### src/rtl/hex_display_scan.sv
// Time-multiplexed 4-digit hex display driver with tear-free snapshot,
// optional leading-zero blanking and a one-cycle frame pulse per snapshot.
module hex_display_scan #(
    parameter int REFRESH_DIV = 50000
) (
    input  logic        CLK,
    input  logic        reset,
    input  logic [15:0] dataIn,
    input  logic        freeze,
    input  logic        blank_lz,
    output logic [3:0]  anodes,
    output logic [6:0]  segs,
    output logic        frame
);

    localparam logic [15:0] TC_VAL = 16'(REFRESH_DIV - 1);

    logic [15:0] cnt;
    logic [1:0]  idx;
    logic [15:0] snap;
    logic        tc;
    logic        wrap;
    logic        load;
    logic        blank;
    logic [3:0]  nib;
    logic [3:0]  an_dec;
    logic [6:0]  seg_dec;

    assign tc   = (cnt == TC_VAL);
    assign wrap = tc && (idx == 2'd3);
    assign load = wrap && !freeze;

    always_ff @(posedge CLK) begin
        if (reset) begin
            cnt    <= '0;
            idx    <= '0;
            snap   <= '0;
            frame  <= 1'b0;
            anodes <= 4'hF;
            segs   <= 7'h7F;
        end else begin
            cnt   <= tc ? '0 : cnt + 16'd1;
            if (tc)
                idx <= idx + 2'd1;
            frame <= load;
            if (load)
                snap <= dataIn;
            // Outputs lag index/snapshot by one cycle
            anodes <= blank ? 4'hF  : an_dec;
            segs   <= blank ? 7'h7F : seg_dec;
        end
    end

    always_comb begin
        nib    = snap[{idx, 2'b00} +: 4];
        an_dec = ~(4'b0001 << idx);
        blank  = 1'b0;
        // Digit k blanks only if it and every more-significant nibble are zero
        case (idx)
            2'd1:    blank = blank_lz && (snap[15:4]  == 12'h000);
            2'd2:    blank = blank_lz && (snap[15:8]  == 8'h00);
            2'd3:    blank = blank_lz && (snap[15:12] == 4'h0);
            default: blank = 1'b0;
        endcase
    end

    always_comb begin
        seg_dec = 7'h7F;
        case (nib)
            4'h0: seg_dec = 7'h40;
            4'h1: seg_dec = 7'h79;
            4'h2: seg_dec = 7'h24;
            4'h3: seg_dec = 7'h30;
            4'h4: seg_dec = 7'h19;
            4'h5: seg_dec = 7'h12;
            4'h6: seg_dec = 7'h02;
            4'h7: seg_dec = 7'h78;
            4'h8: seg_dec = 7'h00;
            4'h9: seg_dec = 7'h10;
            4'hA: seg_dec = 7'h08;
            4'hB: seg_dec = 7'h03;
            4'hC: seg_dec = 7'h46;
            4'hD: seg_dec = 7'h21;
            4'hE: seg_dec = 7'h06;
            4'hF: seg_dec = 7'h0E;
            default: seg_dec = 7'h7F;
        endcase
    end

endmodule
### config.mk
export PLATFORM = ihp-sg13g2
export DESIGN_NAME = hex_display_scan
export DESIGN_NICKNAME = d
export VERILOG_FILES = /design/src/rtl/hex_display_scan.sv
export SDC_FILE = /design/constraint.sdc
export NUM_CORES = 1
export LEC_CHECK = 0
export ABC_AREA = 1
export BUFFER_PORTS_ARGS = -buffer_cell sg13g2_buf_4
export CORE_ASPECT_RATIO = 0.6
export CORE_MARGIN = 20
export CORE_UTILIZATION = 35
export CTS_CLUSTER_DIAMETER = 40
export DETAILED_ROUTE_END_ITERATION = 16
export GPL_TIMING_DRIVEN = 0
export SLEW_MARGIN = 15
export SYNTH_ARGS = -nofsm -noshare
export SYNTH_HDL_FRONTEND = slang
export SYNTH_SLANG_ARGS = --single-unit
export TNS_END_PERCENT = 10
### constraint.sdc
create_clock -name CLK -period 2.75 [get_ports CLK]
set_input_delay 0.825 -clock CLK [delete_from_list [all_inputs] [get_ports CLK]]
set_output_delay 0.825 -clock CLK [all_outputs]
set_load 0.01 [all_outputs]
# After elaboration in Yosys (flattened, before gate mapping)
# Memory sizes are Yosys's and may differ from the RTL's. A register that Yosys moved wholly into a read port is not among the register bits.
# Cells that the tools add are included.
[classes]
n_addsub = 2
n_eq_ne = 4
shift = 2
muxes = 1
n_bitwise = 1
reduce_logical = 11
[ops]
columns = ["operator", "n"]
rows = [
  ["$add 16x1->16 const B", 1],
  ["$eq 16x16->1 const B", 1],
  ["$shiftx 16x5->4", 1],
  ["$logic_not 12->1", 1],
  ["$logic_not 8->1", 1],
  ["$logic_and 1x1->1", 5],
  ["$eq 2x2->1 const B", 2],
  ["$logic_not 4->1", 1],
  ["$not 4->4", 1],
  ["$reduce_or 2->1", 2],
  ["$shl 1x2->4 const A", 1],
  ["$pmux 1 s3", 1],
  ["$add 2x1->2 const B", 1],
  ["$eq 2x1->1 const B", 1],
  ["$logic_not 1->1", 1],
]
[word_totals]
reg_bits = 39
mem_bits_ro = 112
word_cells = 27
mem_count = 1
[memory_table]
columns = ["name", "words", "word_bits", "rd", "rd_ports_with_merged_regs", "wr", "line", "source"]
rows = [
  ["(name not given)", 16, 7, 1, 1, 0, "69", "case (nib)"],
]

# Longest topological paths before layout
# Gate-level depths: netlist of run 1.
[logic_depth]
depth_word = 4
ltp_mapped = 10

# Least setup slack after synthesis of run 1
# Ideal clock, no wire load.
[synth_timing]
path_kind = "input to register"
from = "input port reset"
to = "register snap[10]"
setup_ns = 0.124
t_arrival_ns = 1.306
path_slack_ns = 1.320
path_stages = 5
path_cell_list = "inv_1 buf_1 buf_1 o21ai_1 a21oi_1"
[synth_lines]
columns = ["item", "line", "source"]
rows = [
  ["start: declaration", "7", "input logic reset,"],
  ["end signal: assignment", "47", "snap <= dataIn;"],
  ["end: declaration", "20", "logic [15:0] snap;"],
]

# Worst setup path after layout of run 1
[layout_timing]
from = "register cnt[4]"
to = "register snap[6]"
[layout_via]
elab_chain_cells = 3
[layout_rtl]
columns = ["item", "line", "source"]
rows = [
  ["start: declaration", "18", "logic [15:0] cnt;"],
  ["start signal: assignment", "42", "cnt <= tc ? '0 : cnt + 16'd1;"],
  ["$eq 16x16->1", "29", "assign tc = (cnt == TC_VAL);"],
  ["$logic_and 1x1->1", "30", "assign wrap = tc && (idx == 2'd3);"],
  ["$logic_and 1x1->1", "31", "assign load = wrap && !freeze;"],
]
# Every way passes these cells.
# A chain may end at the register's enable or synchronous reset.

==> flow_results.xml, run 1 <==
<?xml version="1.0" encoding="UTF-8"?>
<metrics>
  <group name="placement">
    <metric name="global_placer_s_final_weighted_congestion" unit="">0.512</metric>
    <metric name="portBuffers" unit="">31</metric>
    <metric name="final_hpwl_dp" unit="um">5570</metric>
    <metric name="dpl.cell_count" unit="">331</metric>
    <metric name="place_ws" unit="ps">945</metric>
  </group>
  <group name="logic_synthesis">
    <metric name="synth_sequential_area_ratio" unit="%">57.4</metric>
    <metric name="synth-warning-count" unit="">1</metric>
    <metric name="yosysTopAreaCellShare" unit="%">57.4</metric>
    <metric name="synth_cells" unit="">248</metric>
    <metric name="yosys-top-cells-area" unit="">sg13g2_dfrbpq_1 57%, sg13g2_nor2_1 5.9%, sg13g2_o21ai_1 5.8%</metric>
    <metric name="ys_seq_elements" unit="">46</metric>
    <metric name="post_synth.cell_area_avg" unit="um2">15.8</metric>
    <metric name="syn-cell-area" unit="mm2">0.00393</metric>
    <metric name="post-synth-top-area-cell" unit="">sg13g2_dfrbpq_1</metric>
    <metric name="synthDistinctLibCells" unit="">25</metric>
  </group>
  <group name="critical_path">
    <metric name="worst_r2r_path_depth" unit="">11</metric>
    <metric name="regToRegSetupSlack" unit="ps">1100</metric>
    <metric name="critical_path.cell_chain" unit="">nor2_1, nand3_1, nor4_1, nand3b_1, nor2_1, inv_1, nor3_2, buf_2, buf_1, o21ai_1, a21oi_1</metric>
    <metric name="crit_path_start_kind" unit="">flip-flop</metric>
    <metric name="path_delay_family" unit="">simple AND/OR/NAND/NOR gates</metric>
    <metric name="crit-reg2reg-capture" unit="">snap[6]$_SDFFE_PP0P_</metric>
    <metric name="reg2reg_from" unit="">cnt[4]$_SDFF_PP0_</metric>
    <metric name="cp_data_required_time" unit="ps">2860</metric>
    <metric name="largest_fanout_of_any_net_on_the_critical_path" unit="">8</metric>
    <metric name="worstSetupPathType" unit="">flip-flop to flip-flop</metric>
    <metric name="critical_path.max_stage_delay" unit="ps">200</metric>
    <metric name="worstPathArrival" unit="ps">1760</metric>
    <metric name="worst_path_most_repeated_cell" unit="">sg13g2_nor2_1</metric>
    <metric name="worstSetupEndpointType" unit="">flip-flop</metric>
    <metric name="slowest_stage_cell_crit_path" unit="">sg13g2_dfrbpq_1</metric>
    <metric name="path_buf_inv" unit="">3</metric>
  </group>
  <group name="floorplan">
    <metric name="ioPinCount" unit="">32</metric>
    <metric name="die_area" unit="mm2">0.0216</metric>
    <metric name="num_tap_cells" unit="">0</metric>
    <metric name="die-width" unit="um">177</metric>
    <metric name="rows" unit="">20</metric>
    <metric name="start_util" unit="%">38.1</metric>
    <metric name="die_h" unit="um">122</metric>
    <metric name="core-area" unit="mm2">0.0103</metric>
  </group>
  <group name="route">
    <metric name="wl_metal4" unit="um">60</metric>
    <metric name="wl" unit="um">6960</metric>
    <metric name="drc" unit="">0</metric>
    <metric name="drt_pre_antenna_iters" unit="">4</metric>
    <metric name="metal2Wirelength" unit="um">3180</metric>
    <metric name="drt-wirelength-per-cell" unit="um">20.3</metric>
    <metric name="drt_iter0_drcs" unit="">51</metric>
    <metric name="route.metal3.wl" unit="um">3720</metric>
    <metric name="vias_per_cell" unit="">5.21</metric>
    <metric name="antenna_violating_nets_post_route" unit="">0</metric>
    <metric name="routed-via-count" unit="">1782</metric>
  </group>
  <group name="sta">
    <metric name="hold_violations" unit="">0</metric>
    <metric name="fin_hold_ws" unit="ps">287</metric>
    <metric name="timing_worst_slew_pin_value" unit="ps">227</metric>
    <metric name="finalClockSkew" unit="ps">3.33</metric>
    <metric name="worst_slew_margin_rel" unit="%">90.9</metric>
    <metric name="finalSetupTns" unit="ps">0</metric>
    <metric name="maximum_clock_frequency" unit="MHz">605</metric>
    <metric name="total_count_of_max_transition_violations_in_the_final_report" unit="">0</metric>
    <metric name="setup_repair_after_global_routing_missed_its_margin" unit="">no</metric>
    <metric name="fanout_violations" unit="">0</metric>
    <metric name="layout_worst_path_cycle_share" unit="%">60.1</metric>
    <metric name="setup_viol" unit="">0</metric>
    <metric name="finalWorstSetupSlack" unit="ps">1100</metric>
    <metric name="fin_crit" unit="ps">1650</metric>
  </group>
  <group name="pwr">
    <metric name="ir_drop" unit="V">0.00333</metric>
    <metric name="power" unit="mW">1.22</metric>
    <metric name="seqPwrFrac" unit="%">74.0</metric>
    <metric name="netSwitchingFraction" unit="%">14.3</metric>
    <metric name="net-switching-power" unit="mW">0.174</metric>
    <metric name="clk_network_pwr_share" unit="%">22.2</metric>
    <metric name="power_density" unit="mW/mm2">249</metric>
    <metric name="power_leakage" unit="nW">359</metric>
    <metric name="internal" unit="mW">1.04</metric>
    <metric name="combinational_share_of_power" unit="%">3.8</metric>
  </group>
  <group name="grt">
    <metric name="grtUsageTotal" unit="%">4.79</metric>
    <metric name="gr-total-overflow" unit="">0</metric>
    <metric name="grt_start_max_net_pins" unit="">9</metric>
    <metric name="number_of_antenna_violations_at_the_first_check_in_global_routing" unit="">0</metric>
    <metric name="wire_length_of_the_first_global_routing_pass" unit="um">11400</metric>
    <metric name="vias_in_the_first_global_route" unit="">1978</metric>
  </group>
  <group name="worst_hold_path">
    <metric name="depth_of_the_worst_hold_timing_path" unit="">1</metric>
    <metric name="min_delay_worst_endpoint" unit="">cnt[0]$_SDFF_PP0_</metric>
    <metric name="hold_path.class" unit="">flip-flop to flip-flop</metric>
    <metric name="min-delay-start" unit="">cnt[0]$_SDFF_PP0_</metric>
  </group>
  <group name="layout">
    <metric name="layout.cells.non_filler" unit="">342</metric>
    <metric name="fillerInstances" unit="">614</metric>
    <metric name="sequential_cell_area" unit="mm2">0.00225</metric>
    <metric name="drive_gt1_share" unit="%">14.9</metric>
    <metric name="multi_input_area" unit="mm2">0.00138</metric>
    <metric name="most-common-layout-cells" unit="">46 x sg13g2_dfrbpq_1, 46 x sg13g2_tiehi, 41 x sg13g2_inv_1</metric>
    <metric name="area_delta_synth_final" unit="%">24.7</metric>
    <metric name="n_antenna_cell" unit="">0</metric>
    <metric name="nNetsFinal" unit="">362</metric>
  </group>
  <group name="clock_tree">
    <metric name="cts_resized" unit="">0</metric>
    <metric name="post_cts.repair.setup_buffers" unit="">0</metric>
    <metric name="max-clock-path-buffers" unit="">2</metric>
    <metric name="cts-htree-levels" unit="">3</metric>
    <metric name="cts.root.buffer_cell" unit="">sg13g2_buf_4</metric>
    <metric name="tritoncts.num_buffers" unit="">9</metric>
    <metric name="insertion_delay_to_the_later_sink_of_the_worst_skew_pair" unit="ps">230</metric>
    <metric name="cts_tree" unit="">done</metric>
    <metric name="cts_hold_buf" unit="">0</metric>
    <metric name="clkSinkCount" unit="">46</metric>
    <metric name="clk_pin_slew_worst_paths" unit="ps">50</metric>
  </group>
  <group name="run">
    <metric name="max-cap-violations" unit="">0</metric>
  </group>
  <group name="status">
    <metric name="outcome" unit="">completed</metric>
  </group>
</metrics>
## layout make-up
type	instances	area share (%)
Sequential cell	46	46.0
Tie cell	46	6.82
Timing Repair Buffer	38	10.2
Buffer	7	1.11
Clock buffer	9	2.67
Inverter	40	4.71
Clock inverter	2	0.222
Multi-Input combinational cell	154	28.2
## Yosys cell counts (all sizes together)
library cell,count
inv,40
nor2b,3
nand2,25
nor2,32
o21ai,25
a21oi,22
nor3,18
tiehi,1
buf,7
and3,3
a22oi,5
nand3,10
nor4,1
nand2b,2
and2,2
dfrbpq,46
or4,2
nand3b,1
nand4,3
## worst max-delay path by stage
stage | start | end | depth (start not counted)
after floorplan | reset | snap[10]$_SDFFE_PP0P_ | 5
after global placement | reset | snap[6]$_SDFFE_PP0P_ | 6
after detailed placement | reset | snap[6]$_SDFFE_PP0P_ | 8
after CTS | cnt[4]$_SDFF_PP0_ | snap[6]$_SDFFE_PP0P_ | 11
after global routing | cnt[4]$_SDFF_PP0_ | snap[6]$_SDFFE_PP0P_ | 11
final | cnt[4]$_SDFF_PP0_ | snap[6]$_SDFFE_PP0P_ | 11
## stage by stage
stage / util (%) / cell area [um2]
after floorplan: - / 4250
after global placement: 45.6 / 4700
after detailed placement: 46.1 / 4750
after CTS: 47.5 / 4900
after global routing: 47.5 / 4900
final: 47.5 / 4900
## sequential cells by signal, indices dropped and copies added (netlist names)
register and flops:
idx 2, anodes 4, cnt 16, frame 1
snap 16, segs 7
## kinds of logic after synthesis
group           Yosys count  synth area share (%)
compound gates           52                  12.2
flops                    46                  57.4
other cells               1                 0.185
simple gates            102                  22.9
buf+inv                  47                  7.26
## metal layers
layer	vias up	global-route usage [%]	part of all wire (%)
Metal4	0	0	0.86
Metal2	776	10.3	46
Metal1	995	-	-
Metal5	-	0	0
Metal3	11	8.96	53
## power by group through the flow
stage | Clock, mW | Combinational, mW | Sequential, mW
after floorplan | 0 | 0.0181 | 0.913
after global placement | 0 | 0.0448 | 0.912
after detailed placement | 0 | 0.0464 | 0.913
after CTS | 0.277 | 0.0466 | 0.901
after global routing | 0.302 | 0.0530 | 0.900
final | 0.270 | 0.0468 | 0.901
Note: power is estimated with default switching activity, not from simulation.
==> run 2: changes to the inputs <==
clock period = 1.7 ns   (was 2.75 ns; I/O delays follow)
==> run 2 against run 1 <==
Compared with the run above: first-iteration DRC count fell by 3.9%; global-route usage stayed put; critical path depth fell by 1; non-clock buffer count up 12; maximum frequency rose by 5.0%; combinational power up 62%; die area unchanged; power increased by 61%; sequential share of layout area down 1.0 points; sequential cell count unchanged; cell area up 2.3%; wire length grew 1.8%; critical endpoint is now cnt[15]$_SDFF_PP0_.
==> flow_results.xml, run 2 (synthesis gave the netlist of run 1 again) <==
<?xml version="1.0" encoding="UTF-8"?>
<metrics>
  <group name="sta">
    <metric name="fin_crit" unit="ps">1570</metric>
    <metric name="total_count_of_max_transition_violations_in_the_final_report" unit="">0</metric>
    <metric name="timing_worst_slew_pin_value" unit="ps">214</metric>
    <metric name="finalWorstSetupSlack" unit="ps">125</metric>
    <metric name="finalClockSkew" unit="ps">3.99</metric>
    <metric name="worst_slew_margin_rel" unit="%">91.5</metric>
    <metric name="maximum_clock_frequency" unit="MHz">635</metric>
    <metric name="setup_viol" unit="">0</metric>
    <metric name="layout_worst_path_cycle_share" unit="%">92.6</metric>
    <metric name="finalSetupTns" unit="ps">0</metric>
    <metric name="hold_violations" unit="">0</metric>
    <metric name="fanout_violations" unit="">0</metric>
  </group>
  <group name="critical_path">
    <metric name="critical_path.cell_chain" unit="">nand2_2, nor3_2, nand4_1, nor3_2, nand4_1, buf_2, nor3_2, nand2_2, nand2b_2, nor2b_2</metric>
    <metric name="worstSetupEndpointType" unit="">flip-flop</metric>
    <metric name="cp_data_required_time" unit="ps">1810</metric>
    <metric name="path_buf_inv" unit="">1</metric>
    <metric name="largest_fanout_of_any_net_on_the_critical_path" unit="">5</metric>
    <metric name="worstSetupPathType" unit="">flip-flop to flip-flop</metric>
    <metric name="slowest_stage_cell_crit_path" unit="">sg13g2_dfrbpq_1</metric>
    <metric name="worst_path_most_repeated_cell" unit="">sg13g2_nor3_2</metric>
    <metric name="worstPathArrival" unit="ps">1690</metric>
    <metric name="crit_path_start_kind" unit="">flip-flop</metric>
    <metric name="critical_path.max_stage_delay" unit="ps">210</metric>
    <metric name="path_delay_family" unit="">simple AND/OR/NAND/NOR gates</metric>
  </group>
  <group name="layout">
    <metric name="fillerInstances" unit="">610</metric>
    <metric name="nNetsFinal" unit="">374</metric>
    <metric name="postLayoutCoreUtil" unit="%">48.6</metric>
    <metric name="n_antenna_cell" unit="">0</metric>
    <metric name="most-common-layout-cells" unit="">46 x sg13g2_dfrbpq_1, 46 x sg13g2_tiehi, 41 x sg13g2_buf_4</metric>
    <metric name="biggestRegsByFlops" unit="">cnt x16, snap x16, segs x7</metric>
    <metric name="drive_gt1_share" unit="%">16.1</metric>
    <metric name="area_delta_synth_final" unit="%">27.5</metric>
  </group>
  <group name="grt">
    <metric name="grt_start_max_net_pins" unit="">9</metric>
    <metric name="vias_in_the_first_global_route" unit="">1978</metric>
    <metric name="wire_length_of_the_first_global_routing_pass" unit="um">11400</metric>
    <metric name="grtUsageTotal" unit="%">4.79</metric>
    <metric name="gr-total-overflow" unit="">0</metric>
    <metric name="number_of_antenna_violations_at_the_first_check_in_global_routing" unit="">0</metric>
  </group>
  <group name="route">
    <metric name="drt_iter0_drcs" unit="">49</metric>
    <metric name="drt-wirelength-per-cell" unit="um">20.0</metric>
    <metric name="drt_pre_antenna_iters" unit="">4</metric>
    <metric name="vias_per_cell" unit="">5.14</metric>
    <metric name="antenna_violating_nets_post_route" unit="">0</metric>
    <metric name="routed-via-count" unit="">1820</metric>
    <metric name="drc" unit="">0</metric>
    <metric name="wl" unit="um">7080</metric>
  </group>
  <group name="placement">
    <metric name="portBuffers" unit="">31</metric>
    <metric name="final_hpwl_dp" unit="um">5570</metric>
    <metric name="place_ws" unit="ps">79.2</metric>
    <metric name="global_placer_s_final_weighted_congestion" unit="">0.512</metric>
  </group>
  <group name="pwr">
    <metric name="clk_network_pwr_share" unit="%">22.0</metric>
    <metric name="combinational_share_of_power" unit="%">3.9</metric>
    <metric name="ir_drop" unit="V">0.00551</metric>
    <metric name="net-switching-power" unit="mW">0.276</metric>
    <metric name="netSwitchingFraction" unit="%">14.0</metric>
    <metric name="power_density" unit="mW/mm2">392</metric>
    <metric name="seqPwrFrac" unit="%">74.2</metric>
    <metric name="internal" unit="mW">1.69</metric>
    <metric name="power_leakage" unit="nW">354</metric>
  </group>
  <group name="floorplan">
    <metric name="num_tap_cells" unit="">0</metric>
    <metric name="ioPinCount" unit="">32</metric>
    <metric name="die_h" unit="um">122</metric>
    <metric name="start_util" unit="%">38.1</metric>
    <metric name="die_area" unit="mm2">0.0216</metric>
    <metric name="die-width" unit="um">177</metric>
    <metric name="rows" unit="">20</metric>
    <metric name="core-area" unit="mm2">0.0103</metric>
  </group>
  <group name="worst_hold_path">
    <metric name="hold_path.class" unit="">flip-flop to flip-flop</metric>
  </group>
  <group name="clock_tree">
    <metric name="cts-htree-levels" unit="">3</metric>
    <metric name="cts_tree" unit="">done</metric>
    <metric name="max-clock-path-buffers" unit="">2</metric>
    <metric name="clkSinkCount" unit="">46</metric>
    <metric name="insertion_delay_to_the_later_sink_of_the_worst_skew_pair" unit="ps">230</metric>
    <metric name="cts_hold_buf" unit="">0</metric>
    <metric name="clk_pin_slew_worst_paths" unit="ps">40</metric>
    <metric name="cts.root.buffer_cell" unit="">sg13g2_buf_4</metric>
    <metric name="tritoncts.num_buffers" unit="">9</metric>
  </group>
  <group name="run">
    <metric name="max-cap-violations" unit="">0</metric>
  </group>
  <group name="status">
    <metric name="outcome" unit="">completed</metric>
  </group>
</metrics>
[run 2: changes by cell type in the layout (fill, tap and decap cells not counted), sizes merged]
cell / before / now
buf: 54 / 66
[run 2: worst paths after layout]
check | from | to | slack (ps) | cells after the start
worst max-delay path | cnt[0]$_SDFF_PP0_ | cnt[15]$_SDFF_PP0_ | 130 | 10
worst min-delay path | cnt[0]$_SDFF_PP0_ | cnt[0]$_SDFF_PP0_ | 290 | 1
worst max register to register | cnt[0]$_SDFF_PP0_ | cnt[15]$_SDFF_PP0_ | 130 | 10
worst min register to register | cnt[0]$_SDFF_PP0_ | cnt[0]$_SDFF_PP0_ | 290 | 1
[run 2: metrics by stage]
step                cell area [um2]  hold WS [ps]  total power [mW]  cells
floorplan                      4250           258              1.51    293
global placement               4700           272              1.55    324
detailed placement             4750           276              1.55    331
CTS                            4900           287              1.98    342
global route                   5010           308              2.03    354
finish                         5010           287              1.96    354
[run 2: worst register-to-register path, stage delays in order (launching register included)]
cell and delay, ps:
sg13g2_dfrbpq_1 210, sg13g2_nand2_2 80, sg13g2_nor3_2 190, sg13g2_nand4_1 200, sg13g2_nor3_2 180, sg13g2_nand4_1 130
sg13g2_buf_2 120, sg13g2_nor3_2 150, sg13g2_nand2_2 80, sg13g2_nand2b_2 40, sg13g2_nor2b_2 90
[run 2: metal layers]
layer	global-route usage, %	wire length (um)	up-vias
Metal1	-	-	1014
Metal2	10.3	3280	789
Metal3	8.96	3740	17
Metal4	0	62	0
Metal5	0	0	-
[run 2: timing repair]
action                     4_1_cts  5_1_grt
setup endpoints to repair        0       16
setup buffers                    0       12
gates resized for setup          0        6
hold endpoints to repair         0        0
[run 2: power groups by stage]
stage / clock network (mW) / registers [mW] / logic, mW
2_1_floorplan: 0 / 1.48 / 0.0292
3_3_place_gp: 0 / 1.48 / 0.0725
3_5_place_dp: 0 / 1.48 / 0.0750
4_1_cts: 0.449 / 1.46 / 0.0754
5_1_grt: 0.489 / 1.46 / 0.0857
6_report: 0.431 / 1.46 / 0.0757
[run 2: final cells by class]
type                       count  area [um2]  area share (%)
buffer                         7        54.4            1.09
inverter                      40         232            4.64
tie                           46         334            6.67
timing repair buffer          50         601            12.0
multi-input combinational    154        1390            27.8
sequential                    46        2250            45.0
clock inverter                 2        10.9           0.217
clock buffer                   9         131            2.61
